$ cat config.mk
export PLATFORM = asap7
export DESIGN_NAME = ps2_host_tx
export DESIGN_NICKNAME = d
export VERILOG_FILES = /design/src/rtl/ps2_pkg.sv /design/src/rtl/ps2_line_sync.sv /design/src/rtl/ps2_host_tx.sv
export SDC_FILE = /design/constraint.sdc
export NUM_CORES = 1
export LEC_CHECK = 0
export BUFFER_PORTS_ARGS = -buffer_cell BUFx2_ASAP7_75t_R
export CAP_MARGIN = 15
export CORE_UTILIZATION = 33
export CORNER = TC
export CTS_CLUSTER_SIZE = 30
export DETAILED_ROUTE_END_ITERATION = 16
export GPL_TIMING_DRIVEN = 0
export PLACE_DENSITY = 0.59
export SLEW_MARGIN = 25
export SYNTH_ARGS = -nofsm -noshare
export SYNTH_HDL_FRONTEND = slang
export SYNTH_SLANG_ARGS = --single-unit
$ cat constraint.sdc
# times in ps, capacitances in fF
create_clock -name clk -period 300 [get_ports clk]
set_input_delay 60 -clock clk [delete_from_list [all_inputs] [get_ports clk]]
set_output_delay 60 -clock clk [all_outputs]
set_load 0.5 [all_outputs]
$ cat src/rtl/ps2_pkg.sv
// Shared PS/2 definitions for the host transmitter and the device receiver.
package ps2_pkg;

  typedef enum logic [2:0] {
    IDLE,
    INHIBIT,
    REQ,
    SHIFT,
    STOP,
    ACK,
    WAIT_IDLE
  } ps2_tx_state_t;

  // Enough to count the 9 data+parity bits of a frame.
  localparam int BIT_CNT_W = 4;

  function automatic int inhibit_cyc(input int clk_hz, input int inhibit_us);
    return (clk_hz / 1_000_000) * inhibit_us;
  endfunction

  function automatic int timeout_cyc(input int clk_hz, input int timeout_us);
    return (clk_hz / 1_000_000) * timeout_us;
  endfunction

endpackage

$ cat src/rtl/ps2_line_sync.sv
// One PS/2 line: 2-FF synchronizer, falling-edge detector and, when
// PS2_TX_GLITCH_FILTER_EN is defined, a 4-sample stability filter in between.
module ps2_line_sync (
  input  logic clk,
  input  logic rst_n,
  input  logic pin,
  output logic level,
  output logic fall
);

  logic [1:0] sync_q;
  logic       level_q;
  logic       prev_q;

  // Idle PS/2 lines are high, so reset to 1 to avoid a false fall.
  always_ff @(posedge clk) begin
    if (!rst_n) begin
      sync_q <= 2'b11;
    end else begin
      sync_q <= {sync_q[0], pin};
    end
  end

`ifdef PS2_TX_GLITCH_FILTER_EN
  logic [2:0] hist_q;
  logic [3:0] window;

  assign window = {hist_q, sync_q[1]};

  always_ff @(posedge clk) begin
    if (!rst_n) begin
      hist_q  <= 3'b111;
      level_q <= 1'b1;
    end else begin
      hist_q <= window[2:0];
      if (&window) begin
        level_q <= 1'b1;
      end else if (~|window) begin
        level_q <= 1'b0;
      end
    end
  end
`else
  assign level_q = sync_q[1];
`endif

  always_ff @(posedge clk) begin
    if (!rst_n) begin
      prev_q <= 1'b1;
    end else begin
      prev_q <= level_q;
    end
  end

  assign level = level_q;
  assign fall  = prev_q & ~level_q;

endmodule

$ cat src/rtl/ps2_host_tx.sv
// PS/2 host-to-device transmitter (open-drain enables only).
// Build option: PS2_TX_GLITCH_FILTER_EN adds a 4-sample input filter.
//
// state     | meaning
// IDLE      | ready for a byte, both lines released
// INHIBIT   | clock pulled low (request-to-send)
// REQ       | start bit driven, clock still held: last inhibit cycle
// SHIFT     | place D0..D7 and parity on device clock falls
// STOP      | release data for the stop bit
// ACK       | sample device ack on the next fall
// WAIT_IDLE | wait for both lines high, then report done
module ps2_host_tx #(
  parameter int CLK_HZ     = 25_000_000,
  parameter int INHIBIT_US = 100,
  parameter int TIMEOUT_US = 15_000
) (
  input  logic       clk,
  input  logic       rst_n,
  input  logic [7:0] tx_data,
  input  logic       tx_valid,
  output logic       tx_ready,
  input  logic       ps2_clk_i,
  input  logic       ps2_data_i,
  output logic       ps2_clk_oe,
  output logic       ps2_data_oe,
  output logic       busy,
  output logic       tx_done,
  output logic       tx_err
);
  import ps2_pkg::*;

  localparam int INH_CYC = inhibit_cyc(CLK_HZ, INHIBIT_US);
  localparam int TO_CYC  = timeout_cyc(CLK_HZ, TIMEOUT_US);
  localparam int TMR_W   = $clog2(((INH_CYC > TO_CYC) ? INH_CYC : TO_CYC) + 1);
  // INHIBIT lasts INH_CYC-1 cycles and REQ one more, so clk_oe is high INH_CYC cycles.
  localparam logic [TMR_W-1:0] INH_LOAD = TMR_W'(INH_CYC - 2);
  localparam logic [TMR_W-1:0] TO_LOAD  = TMR_W'(TO_CYC - 1);

  ps2_tx_state_t        state_q, state_d;
  logic [TMR_W-1:0]     tmr_q, tmr_d;
  logic [8:0]           shreg_q, shreg_d;
  logic [BIT_CNT_W-1:0] bit_cnt_q, bit_cnt_d;
  logic                 data_oe_q, data_oe_d;
  logic                 done_q, done_d;
  logic                 err_q, err_d;

  logic clk_lvl, clk_fall, data_lvl, data_fall_unused;
  logic tmr_zero;

  ps2_line_sync u_clk_sync (
    .clk   (clk),
    .rst_n (rst_n),
    .pin   (ps2_clk_i),
    .level (clk_lvl),
    .fall  (clk_fall)
  );

  ps2_line_sync u_data_sync (
    .clk   (clk),
    .rst_n (rst_n),
    .pin   (ps2_data_i),
    .level (data_lvl),
    .fall  (data_fall_unused)
  );

  assign tmr_zero = (tmr_q == '0);

  always_ff @(posedge clk) begin
    if (!rst_n) begin
      state_q   <= IDLE;
      tmr_q     <= '0;
      shreg_q   <= '0;
      bit_cnt_q <= '0;
      data_oe_q <= 1'b0;
      done_q    <= 1'b0;
      err_q     <= 1'b0;
    end else begin
      state_q   <= state_d;
      tmr_q     <= tmr_d;
      shreg_q   <= shreg_d;
      bit_cnt_q <= bit_cnt_d;
      data_oe_q <= data_oe_d;
      done_q    <= done_d;
      err_q     <= err_d;
    end
  end

  always_comb begin
    state_d   = state_q;
    tmr_d     = tmr_q;
    shreg_d   = shreg_q;
    bit_cnt_d = bit_cnt_q;
    data_oe_d = data_oe_q;
    done_d    = 1'b0;
    err_d     = 1'b0;
    case (state_q)
      IDLE: begin
        if (tx_valid && tx_ready) begin
          shreg_d   = {~^tx_data, tx_data};
          bit_cnt_d = '0;
          tmr_d     = INH_LOAD;
          state_d   = INHIBIT;
        end
      end
      INHIBIT: begin
        if (tmr_zero) begin
          data_oe_d = 1'b1;
          state_d   = REQ;
        end else begin
          tmr_d = tmr_q - 1'b1;
        end
      end
      REQ: begin
        tmr_d   = TO_LOAD;
        state_d = SHIFT;
      end
      SHIFT, STOP, ACK, WAIT_IDLE: begin
        // Timeout wins over any fall seen in the same cycle.
        if (tmr_zero) begin
          data_oe_d = 1'b0;
          err_d     = 1'b1;
          state_d   = IDLE;
        end else begin
          tmr_d = tmr_q - 1'b1;
          case (state_q)
            SHIFT: begin
              if (clk_fall) begin
                data_oe_d = ~shreg_q[0];
                shreg_d   = shreg_q >> 1;
                bit_cnt_d = bit_cnt_q + 1'b1;
                if (bit_cnt_q == BIT_CNT_W'(8)) begin
                  state_d = STOP;
                end
              end
            end
            STOP: begin
              if (clk_fall) begin
                data_oe_d = 1'b0;
                state_d   = ACK;
              end
            end
            ACK: begin
              if (clk_fall) begin
                if (data_lvl) begin
                  err_d   = 1'b1;
                  state_d = IDLE;
                end else begin
                  state_d = WAIT_IDLE;
                end
              end
            end
            WAIT_IDLE: begin
              if (clk_lvl && data_lvl) begin
                done_d  = 1'b1;
                state_d = IDLE;
              end
            end
            default: state_d = IDLE;
          endcase
        end
      end
      default: begin
        data_oe_d = 1'b0;
        state_d   = IDLE;
      end
    endcase
  end

  // The pulse cycle already sits in IDLE; readiness returns one cycle later.
  assign tx_ready    = (state_q == IDLE) && !(done_q || err_q);
  assign busy        = (state_q != IDLE);
  assign ps2_clk_oe  = (state_q == INHIBIT) || (state_q == REQ);
  assign ps2_data_oe = data_oe_q;
  assign tx_done     = done_q;
  assign tx_err      = err_q;

endmodule
==> run summary, run 1 <==
Run status -> finished with violations
Failing checks -> negative setup slack
Number of fill cells in the layout -> 551
CP startpoint kind -> flop
Die ar. -> 161 sq um
Largest cells by area after synthesis -> DFFHQNx1, OA21x2, AND3x1, AO21x1, NAND2x1
Slack of the critical path -> -1.71 ps
VDD IR-drop max -> 0.00802 V
DRT antenna net count -> 0
Boundary Pins -> 19
Crit share post-route -> 101%
Largest net degree at the start of global routing -> 14
M3 GRT Util -> 11.1%
Port bufs -> 17
Relative slew margins -> 80.5%
Global-route wire length before repair -> 1.21 mm
Routed len/inst -> 1.79 um
Clock sinks -> 43
CTS Buffer Depth -> 2
Seq/Total Area, Yosys -> 33.3%
Cell taking the most area after synthesis -> DFFHQNx1
Synth top area share -> 33.3%
Clk Latency, worst-skew pair -> 57 ps
Hold WC Path Type -> in2reg
Max cap viols -> 0
Setup Skew -> 3.25 ps
Chip width -> 12.7 um
Critical path type -> reg2reg
Final nets -> 348
GRT busiest layer -> M2
Via count -> 2782
Worst Tran Pin Value -> 62.4 ps
Avg Cell Area, Syn -> 0.128 sq um
Final hold slack -> 23.1 ps
Commonest non-fill, non-tap cells in the layout -> DFFHQNx1, BUFx2, AND3x1, INVx1
DRT iter0 DRCs -> 72
Die height -> 12.7 um
Max FO, Critical Path -> 6
Sum of negative setup slack -> -3.24 ps
Drt pass-1 iters -> 3
Hold Vio Cnt, Final -> 0
Worst Path Required -> 343 ps
GRT Overall Usage -> 5.67%
Fraction of layout cells with a size suffix above 1 -> 41.1%
CTS Hold Bufs -> 0
Grt ovf -> 0
Pins Over Slew Limit -> 0
CP endpoint kind -> flop
Ys Warns -> 1
Root buf cell -> BUFx4
DRC -> 0
Static Leak -> 38.6 nW
Synth Instances -> 293
M2 usage -> 13.5%
Starting density of the core -> 33.6%
CTS buffer count -> 5
Register area -> 12.6 sq um
Vias in the first global route -> 2591
Mapped Area -> 37.6 sq um
RSZ-0062 raised after global routing -> yes
Most common cell after layout, fill and taps aside -> DFFHQNx1
WL final -> 743 um
Arr. time, crit path -> 345 ps
Via-to-Cell Ratio -> 6.72
Synth Register Bits -> 43
Gpl congestion -> 0.522
Row cnt -> 39
Final HPWL DP -> 520 um
Power density over the cells -> 24700 nW/um^2
Max Freq -> 3310 MHz
CTS tree -> built
CTS HTree Levels -> 2
Clock-pin transition on the worst setup and hold timing paths -> 25 ps
Synth cell types -> 32
Final min period -> 302 ps
Syn-to-layout area delta -> 17.4%
Final setup vio count -> 4
Area of the core -> 112 sq um
GR Util M4 -> 1.87%
Syn_nets -> 306
Area of the multi-input gates -> 22.6 sq um
Ant diodes -> 0
==> final timing paths <==
| kind | from | to | slack, ps | cells past startpoint |
|---|---|---|---|---|
| worst max-delay path | tmr_q[8] | shreg_q[1] | -2 | 8 |
| worst min register to register | u_data_sync.sync_q[0] | u_data_sync.sync_q[1] | 46 | 1 |
| worst max register to register | tmr_q[8] | shreg_q[1] | -2 | 8 |
| worst min-delay path | ps2_clk_i | u_clk_sync.sync_q[0] | 23 | 2 |
==> report_power, final <==
group / internal (mW) / total [mW] / switching, mW
clock network: 0.0719 / 0.128 / 0.0562
logic: 0.340 / 0.663 / 0.323
registers: 0.256 / 0.298 / 0.0418
==> cell families (layout without fill, tap and decap cells) <==
| kind of cell | count (synthesis) | count (layout) | synth area share (%) |
|---|---|---|---|
| xor+xnor | 11 | 11 | 4.69 |
| simple gates | 102 | 102 | 26.6 |
| buf+inv | 42 | 85 | 6.98 |
| flops | 43 | 43 | 33.3 |
| compound gates | 95 | 95 | 28.4 |
==> Yosys cell counts (all sizes together) <==
master	instances
AND2	15
AND3	28
AND4	9
AND5	3
AO21	22
AO32	5
AO33	1
AOI21	14
AOI211	9
BUF	18
DFFHQN	43
INV	24
NAND2	21
NAND3	1
NOR2	7
OA21	22
OA211	15
OAI21	6
OAI22	1
OR2	3
OR3	8
OR4	5
OR5	2
XNOR2	9
XOR2	2
==> worst max-delay path, stage by stage, from the launching register on <==
cell	delay (ps)
DFFHQNx1	69
AND5x2	45
AND3x1	28
BUFx6f	19
NAND3x2	15
OA21x2	34
BUFx3	21
OA211x2	37
AOI211x1	16
==> registers in the layout, summed over array words and instances, names as in the netlist <==
name / flops
tmr_q: 19
u_data_sync.sync_q: 2
shreg_q: 9
tx_done: 1
u_clk_sync.prev_q: 1
ps2_data_oe: 1
state_q: 3
u_clk_sync.sync_q: 2
bit_cnt_q: 4
tx_err: 1
==> routing by layer <==
| layer | up-vias | wire [um] |
|---|---|---|
| M1 | 1133 | - |
| M2 | 1520 | 328 |
| M5 | 0 | 11 |
| M4 | 12 | 49 |
| M6 | 0 | 0 |
| M3 | 117 | 354 |
| M7 | - | 0 |
==> through the flow <==
step,setup slack [ps],instances,cell area (sq um),power [mW],utilization [%]
floorplan,1.27,293,37.6,0.827,-
global placement,-16.6,388,41.1,0.903,36.7
detailed placement,-15.0,388,41.1,0.904,36.7
CTS,-5.28,410,43.5,1.07,38.8
global route,-8.27,414,44.2,1.13,39.4
finish,-1.71,414,44.2,1.09,39.4
==> cell type report <==
cell class | instances | share of cell area (%)
multi-input combinational | 208 | 51.1
buffer | 18 | 4.06
tap | 78 | 5.15
clock buffer | 8 | 2.54
timing repair buffer | 35 | 6.34
sequential | 43 | 28.4
inverter | 24 | 2.41
==> repair_timing <==
action / CTS / global route
setup buffers: 14 / 3
cloned: 0 / 1
pin swaps: 4 / 4
setup endpoints to repair: 23 / 25
resized for setup: 2 / 11
hold endpoints to repair: 0 / 0
Power figures use the tool's default switching activity.
==> run 2: changes to the inputs <==
- CTS_BUF_LIST: unset -> BUFx8_ASAP7_75t_R
==> run 2 against run 1 <==
The flow now finishes without violations. Combinational power down 0.6%. Via count down 0.86%. Sequential power about the same. Hold slack better by 11 ps. Global-route usage about the same. First-iteration DRC count down 8.3%. Die area unchanged. Clock-buffer cell count down 3. Critical path type unchanged.
==> run summary, run 2 (synthesized netlist as in run 1, its figures left out) <==
Run status -> completed (was finished with violations)
Worst Path Required -> 334 ps (was 343 ps)
Gpl congestion -> 0.522 (unchanged)
Critical path type -> reg2reg (unchanged)
Max Freq -> 3360 MHz (was 3310 MHz)
Setup Skew -> 2.73 ps (was 3.25 ps)
Static Leak -> 38.2 nW (was 38.6 nW)
Crit share post-route -> 99.1% (was 101%)
Ant diodes -> 0 (unchanged)
Final instance area -> 44.0 sq um (was 44.2 sq um)
Global-route wire length before repair -> 1.20 mm (was 1.21 mm)
GRT Overall Usage -> 5.62% (was 5.67%)
Number of flip-flops in the largest register -> 19 (unchanged)
Final Util -> 39.3% (was 39.4%)
Most common cell after layout, fill and taps aside -> DFFHQNx1 (unchanged)
VDD IR-drop max -> 0.00824 V (was 0.00802 V)
Syn-to-layout area delta -> 17.0% (was 17.4%)
Pins Over Slew Limit -> 0 (unchanged)
Final nets -> 348 (unchanged)
Commonest non-fill, non-tap cells in the layout -> DFFHQNx1, BUFx2, AND3x1, INVx1 (unchanged)
Power density over the cells -> 24500 nW/um^2 (was 24700 nW/um^2)
Worst Tran Pin Value -> 61.5 ps (was 62.4 ps)
Hold Vio Cnt, Final -> 0 (unchanged)
Drt pass-1 iters -> 3 (unchanged)
Via count -> 2758 (was 2782)
Worst Setup SP -> tmr_q[8] (unchanged)
Starting density of the core -> 33.6% (unchanged)
Via-to-Cell Ratio -> 6.66 (was 6.72)
Routed len/inst -> 1.79 um (unchanged)
DRC -> 0 (unchanged)
Final hold slack -> 34.0 ps (was 23.1 ps)
DRT iter0 DRCs -> 66 (was 72)
Clock-pin transition on the worst setup and hold timing paths -> 16 ps (was 25 ps)
Die ar. -> 161 sq um (unchanged)
Vias in the first global route -> 2574 (was 2591)
Slowest stage cell, crit path -> DFFHQNx1 (unchanged)
Top cell by count, worst path -> BUFx6f
Root buf cell -> BUFx8 (was BUFx4)
CTS buffer count -> 5 (unchanged)
Max FO, Critical Path -> 6 (unchanged)
Fraction of layout cells with a size suffix above 1 -> 41.1% (unchanged)
R2R cell count -> 8 (unchanged)
Final setup vio count -> 0 (was 4)
Grt ovf -> 0 (unchanged)
Relative slew margins -> 80.8% (was 80.5%)
Final HPWL DP -> 520 um (unchanged)
CTS Hold Bufs -> 0 (unchanged)
Max cap viols -> 0 (unchanged)
Reg2reg start -> tmr_q[8] (unchanged)
Final Power -> 1.08 mW (was 1.09 mW)
CP startpoint kind -> flop (unchanged)
Hold WC Path Type -> in2reg (unchanged)
Boundary Pins -> 19 (unchanged)
CTS HTree Levels -> 2 (unchanged)
Reg2reg end -> shreg_q[5] (was shreg_q[1])
Port bufs -> 17 (unchanged)
Clock sinks -> 43 (unchanged)
RSZ-0062 raised after global routing -> yes (unchanged)
WL final -> 743 um (unchanged)
CP endpoint kind -> flop (unchanged)
Setup slack, reg-to-reg -> 3 ps (was -2 ps)
Ordered cell list for the critical path -> AND5x2, AND3x1, BUFx6f, NAND3x2, OA21x2, BUFx6f, OA211x2, AOI211x1 (was AND5x2, AND3x1, BUFx6f, NAND3x2, OA21x2, BUFx3, OA211x2, AOI211x1)
Worst setup path endpoint -> shreg_q[5] (was shreg_q[1])
CTS Buffer Depth -> 2 (unchanged)
Largest reg by FF count -> tmr_q (unchanged)
Die height -> 12.7 um (unchanged)
Arr. time, crit path -> 331 ps (was 345 ps)
Row cnt -> 39 (unchanged)
CTS tree -> built (unchanged)
CP max stage delay -> 67 ps (was 69 ps)
Largest net degree at the start of global routing -> 14 (unchanged)
Clk Latency, worst-skew pair -> 49 ps (was 57 ps)
Area of the core -> 112 sq um (unchanged)
DP Area -> 41.1 sq um (unchanged)
Final min period -> 297 ps (was 302 ps)
Top flop regs -> tmr_q x19, shreg_q x9, bit_cnt_q x4 (unchanged)
Chip width -> 12.7 um (unchanged)
DRT antenna net count -> 0 (unchanged)
[run 2: cell count changes in the layout (fill, tap and decap cells not counted), sizes merged]
cell	before	now
BUF	61	58
INV	24	27
[run 2: how the worst min path moves through the flow]
stage,cells after the start,start,slack [ps],to
CTS,2,ps2_clk_i,34,u_clk_sync.sync_q[0]
floorplan,1,u_clk_sync.sync_q[0],46,u_clk_sync.sync_q[1]
global placement,1,u_clk_sync.sync_q[0],46,u_clk_sync.sync_q[1]
global route,2,ps2_clk_i,32,u_clk_sync.sync_q[0]
detailed placement,1,u_data_sync.sync_q[0],47,u_data_sync.sync_q[1]
finish,2,ps2_clk_i,34,u_clk_sync.sync_q[0]
[run 2: where the power goes]
part | total, mW | switching (mW) | internal, mW
sequential | 0.299 | 0.0412 | 0.258
combinational | 0.659 | 0.323 | 0.336
clock | 0.118 | 0.0587 | 0.0594
[run 2: per-layer routing]
metal	vias to the layer above	routed length, um	part of all wire, %	global-route usage [%]
M7	-	0	0	0
M6	0	0	0	0
M5	0	10	1.3	1.09
M4	13	47	6.3	1.87
M3	123	355	48	11.0
M2	1490	329	44	13.5
M1	1132	-	-	-
[run 2: timing repair]
item / CTS / global route
setup buffers: 13 / 4
gates cloned: 0 / 1
resized for setup: 1 / 7
setup endpoints to repair: 23 / 24
pin swaps: 4 / 5
[run 2: final cells by class]
type	instances	area (sq um)
Clock inverter	3	0.175
Inverter	24	1.06
Tap cell	78	2.27
Multi-Input combinational cell	208	22.6
Sequential cell	43	12.6
Clock buffer	5	0.875
Fill cell	552	68.0
Timing Repair Buffer	35	2.80
Buffer	18	1.69
[run 2: worst max-delay path: cells and delay by family (launching register included)]
family / cells / cell delay, ps
flip-flops: 1 / 67
AND/OR/NAND/NOR: 3 / 88
buffers and inverters: 2 / 39
AO/OA/AOI/OAI: 3 / 86
[run 2: stage by stage]
stage / setup TNS, ps / instances / setup WS, ps
2_1_floorplan: 0 / 293 / 1.27
3_3_place_gp: -165 / 388 / -16.6
3_5_place_dp: -174 / 388 / -15.0
4_1_cts: -20.4 / 409 / -4.63
5_1_grt: -27.0 / 414 / -5.59
6_report: 0 / 414 / 2.76
==> run 3: changes to the inputs <==
--- a/config.mk
+++ b/config.mk
@@ -10,5 +10,4 @@
 export CORE_UTILIZATION = 33
 export CORNER = TC
-export CTS_BUF_LIST = BUFx8_ASAP7_75t_R
 export CTS_CLUSTER_SIZE = 30
 export DETAILED_ROUTE_END_ITERATION = 16
==> constraint.sdc (replaced) <==
# times in ps, capacitances in fF
create_clock -name clk -period 300 [get_ports clk]
set_input_delay 90 -clock clk [delete_from_list [all_inputs] [get_ports clk]]
set_output_delay 90 -clock clk [all_outputs]
set_load 0.5 [all_outputs]
==> run 3 against run 2 <==
The flow now finishes with violations (negative setup slack). Clock skew is 0.34 ps higher. Core utilization is 0.98 points higher. Final area is 2.5% higher. Flip-flop and latch count stayed put. Critical path type is now reg2out. Critical endpoint is now tx_ready. Largest power group unchanged.
==> run summary, run 3 (synthesized netlist as in run 1, its figures left out) <==
Dpl ws -> -19.6 ps (was -15.0 ps)
Gpl congestion -> 0.522 (unchanged)
Clk Latency, worst-skew pair -> 57 ps (was 49 ps)
Final HPWL DP -> 520 um (unchanged)
Register area -> 12.6 sq um (unchanged)
Routed M4 length -> 47 um (unchanged)
Starting density of the core -> 33.6% (unchanged)
Final Non-Filler Cells -> 421 (was 414)
Hold Vio Cnt, Final -> 0 (unchanged)
CP max stage delay -> 66 ps (was 67 ps)
Slack of the critical path -> -7.15 ps (was 2.76 ps)
Final setup vio count -> 11 (was 0)
Top flop regs -> tmr_q x19, shreg_q x9, bit_cnt_q x4 (unchanged)
Reg2reg start -> tmr_q[10] (was tmr_q[8])
GRT Overall Usage -> 5.73% (was 5.62%)
M3 GRT Util -> 11.2% (was 11.0%)
Reg2reg end -> shreg_q[1] (was shreg_q[5])
Hold WC Path Type -> reg2reg (was in2reg)
Failing checks -> negative setup slack
CP endpoint kind -> primary output (was flop)
Clock sinks -> 43 (unchanged)
Clock-pin transition on the worst setup and hold timing paths -> 25 ps (was 16 ps)
Largest net degree at the start of global routing -> 14 (unchanged)
WL M2 -> 330 um (was 329 um)
Worst Path Required -> 210 ps (was 334 ps)
CTS Buffer Depth -> 2 (unchanged)
Run status -> finished with violations (was completed)
Relative slew margins -> 80.7% (was 80.8%)
Critical path buffer and inverter count -> 2 (unchanged)
Final min period -> 307 ps (was 297 ps)
Final Util -> 40.3% (was 39.3%)
Commonest non-fill, non-tap cells in the layout -> DFFHQNx1, BUFx3, AND3x1, INVx1, BUFx2 (was DFFHQNx1, BUFx2, AND3x1, INVx1)
Row cnt -> 39 (unchanged)
Placed Cells -> 388 (unchanged)
Hold Crit Start -> u_data_sync.sync_q[0] (was ps2_clk_i)
Root buf cell -> BUFx4 (was BUFx8)
Area of the core -> 112 sq um (unchanged)
WL M3 -> 364 um (was 355 um)
GR Util M4 -> 1.84% (was 1.87%)
Final hold slack -> 46.0 ps (was 34.0 ps)
Max cap viols -> 0 (unchanged)
Largest reg by FF count -> tmr_q (unchanged)
Boundary Pins -> 19 (unchanged)
Worst path depth -> 4 (was 8)
Max FO, Critical Path -> 4 (was 6)
Critical path type -> reg2out (was reg2reg)
DRC -> 0 (unchanged)
CTS HTree Levels -> 2 (unchanged)
Syn-to-layout area delta -> 19.9% (was 17.0%)
DRT antenna net count -> 0 (unchanged)
Area of the multi-input gates -> 22.7 sq um (was 22.6 sq um)
CTS buffer count -> 5 (unchanged)
Drt pass-1 iters -> 3 (unchanged)
Max Freq -> 3260 MHz (was 3360 MHz)
Via-to-Cell Ratio -> 6.68 (was 6.66)
Final Power -> 1.14 mW (was 1.08 mW)
Number of flip-flops in the largest register -> 19 (unchanged)
Worst Setup SP -> state_q[0] (was tmr_q[8])
Die height -> 12.7 um (unchanged)
Die ar. -> 161 sq um (unchanged)
CP startpoint kind -> flop (unchanged)
Worst setup path endpoint -> tx_ready (was shreg_q[5])
Arr. time, crit path -> 217 ps (was 331 ps)
Global-route wire length before repair -> 1.22 mm (was 1.20 mm)
Fraction of layout cells with a size suffix above 1 -> 42.0% (was 41.1%)
Setup slack, reg-to-reg -> -2 ps (was 3 ps)
M2 usage -> 13.6% (was 13.5%)
Crit share post-route -> 102% (was 99.1%)
Chip width -> 12.7 um (unchanged)
Setup Skew -> 3.06 ps (was 2.73 ps)
Ant diodes -> 0 (unchanged)
Number of fill cells in the layout -> 548 (was 552)
CTS tree -> built (unchanged)
Static Leak -> 40.0 nW (was 38.2 nW)
Ordered cell list for the critical path -> BUFx6f, AND3x4, AND3x1, BUFx3 (was AND5x2, AND3x1, BUFx6f, NAND3x2, OA21x2, BUFx6f, OA211x2, AOI211x1)
Most common cell after layout, fill and taps aside -> DFFHQNx1 (unchanged)
GRT busiest layer -> M2 (unchanged)
Pins Over Slew Limit -> 0 (unchanged)
Final nets -> 355 (was 348)
WL final -> 753 um (was 743 um)
R2R cell count -> 8 (unchanged)
DRT iter0 DRCs -> 68 (was 66)
Slowest stage cell, crit path -> DFFHQNx2 (was DFFHQNx1)
Grt ovf -> 0 (unchanged)
Critical path's top delay family -> flip-flops (was simple AND/OR/NAND/NOR gates)
Routed len/inst -> 1.79 um (about the same)
Via count -> 2811 (was 2758)
RSZ-0062 raised after global routing -> yes (unchanged)
Port bufs -> 17 (unchanged)
Worst Tran Pin Value -> 61.9 ps (was 61.5 ps)
Vias in the first global route -> 2599 (was 2574)
Power density over the cells -> 25300 nW/um^2 (was 24500 nW/um^2)
VDD IR-drop max -> 0.00787 V (was 0.00824 V)
==> run 3: worst min-delay path by stage <==
stage	end	slack, ps	cells after the start
3_5_place_dp	u_data_sync.sync_q[1]	47	1
6_report	u_data_sync.sync_q[1]	46	1
4_1_cts	u_data_sync.sync_q[1]	46	1
3_3_place_gp	u_clk_sync.sync_q[1]	46	1
2_1_floorplan	u_clk_sync.sync_q[1]	46	1
5_1_grt	u_data_sync.sync_q[1]	48	1
==> run 3: worst reg2reg max path, stage by stage, from the launching register on <==
cell,delay (ps)
DFFHQNx1,71
AND5x2,46
AND3x1,28
BUFx6f,20
NAND3x2,15
OA21x2,37
BUFx3,22
OA211x2,35
AOI211x1,15
==> run 3: cell type report <==
class | instances | area share [%]
Multi-Input combinational cell | 208 | 50.3
Buffer | 18 | 4.11
Clock buffer | 8 | 2.49
Tap cell | 78 | 5.04
Inverter | 24 | 2.42
Timing Repair Buffer | 42 | 7.82
Sequential cell | 43 | 27.8
==> run 3: report_power, final <==
| group | internal [mW] | switching (mW) | leakage, nW |
|---|---|---|---|
| registers | 0.256 | 0.0425 | 9.65 |
| logic | 0.381 | 0.333 | 28.9 |
| clock network | 0.0719 | 0.0561 | 1.52 |
==> run 3: stage by stage <==
step / cell area, sq um / TNS (ps)
floorplan: 37.6 / 0
global placement: 41.1 / -193
detailed placement: 41.1 / -212
CTS: 44.2 / -19.8
global route: 45.1 / -139
finish: 45.1 / -27.5
==> run 3: layer usage <==
metal | vias to the layer above | share of wire, %
M5 | 0 | 1.5
M6 | 0 | 0
M3 | 122 | 48
M2 | 1531 | 44
M7 | - | 0
M1 | 1146 | -
M4 | 12 | 6.2
==> run 3: what timing repair did <==
action | 4_1_cts | 5_1_grt
setup buffers | 15 | 9
gates resized for setup | 18 | 4
gates cloned | 0 | 1
hold buffers | 0 | 0
pin swaps | 5 | 12
setup endpoints to repair | 25 | 25
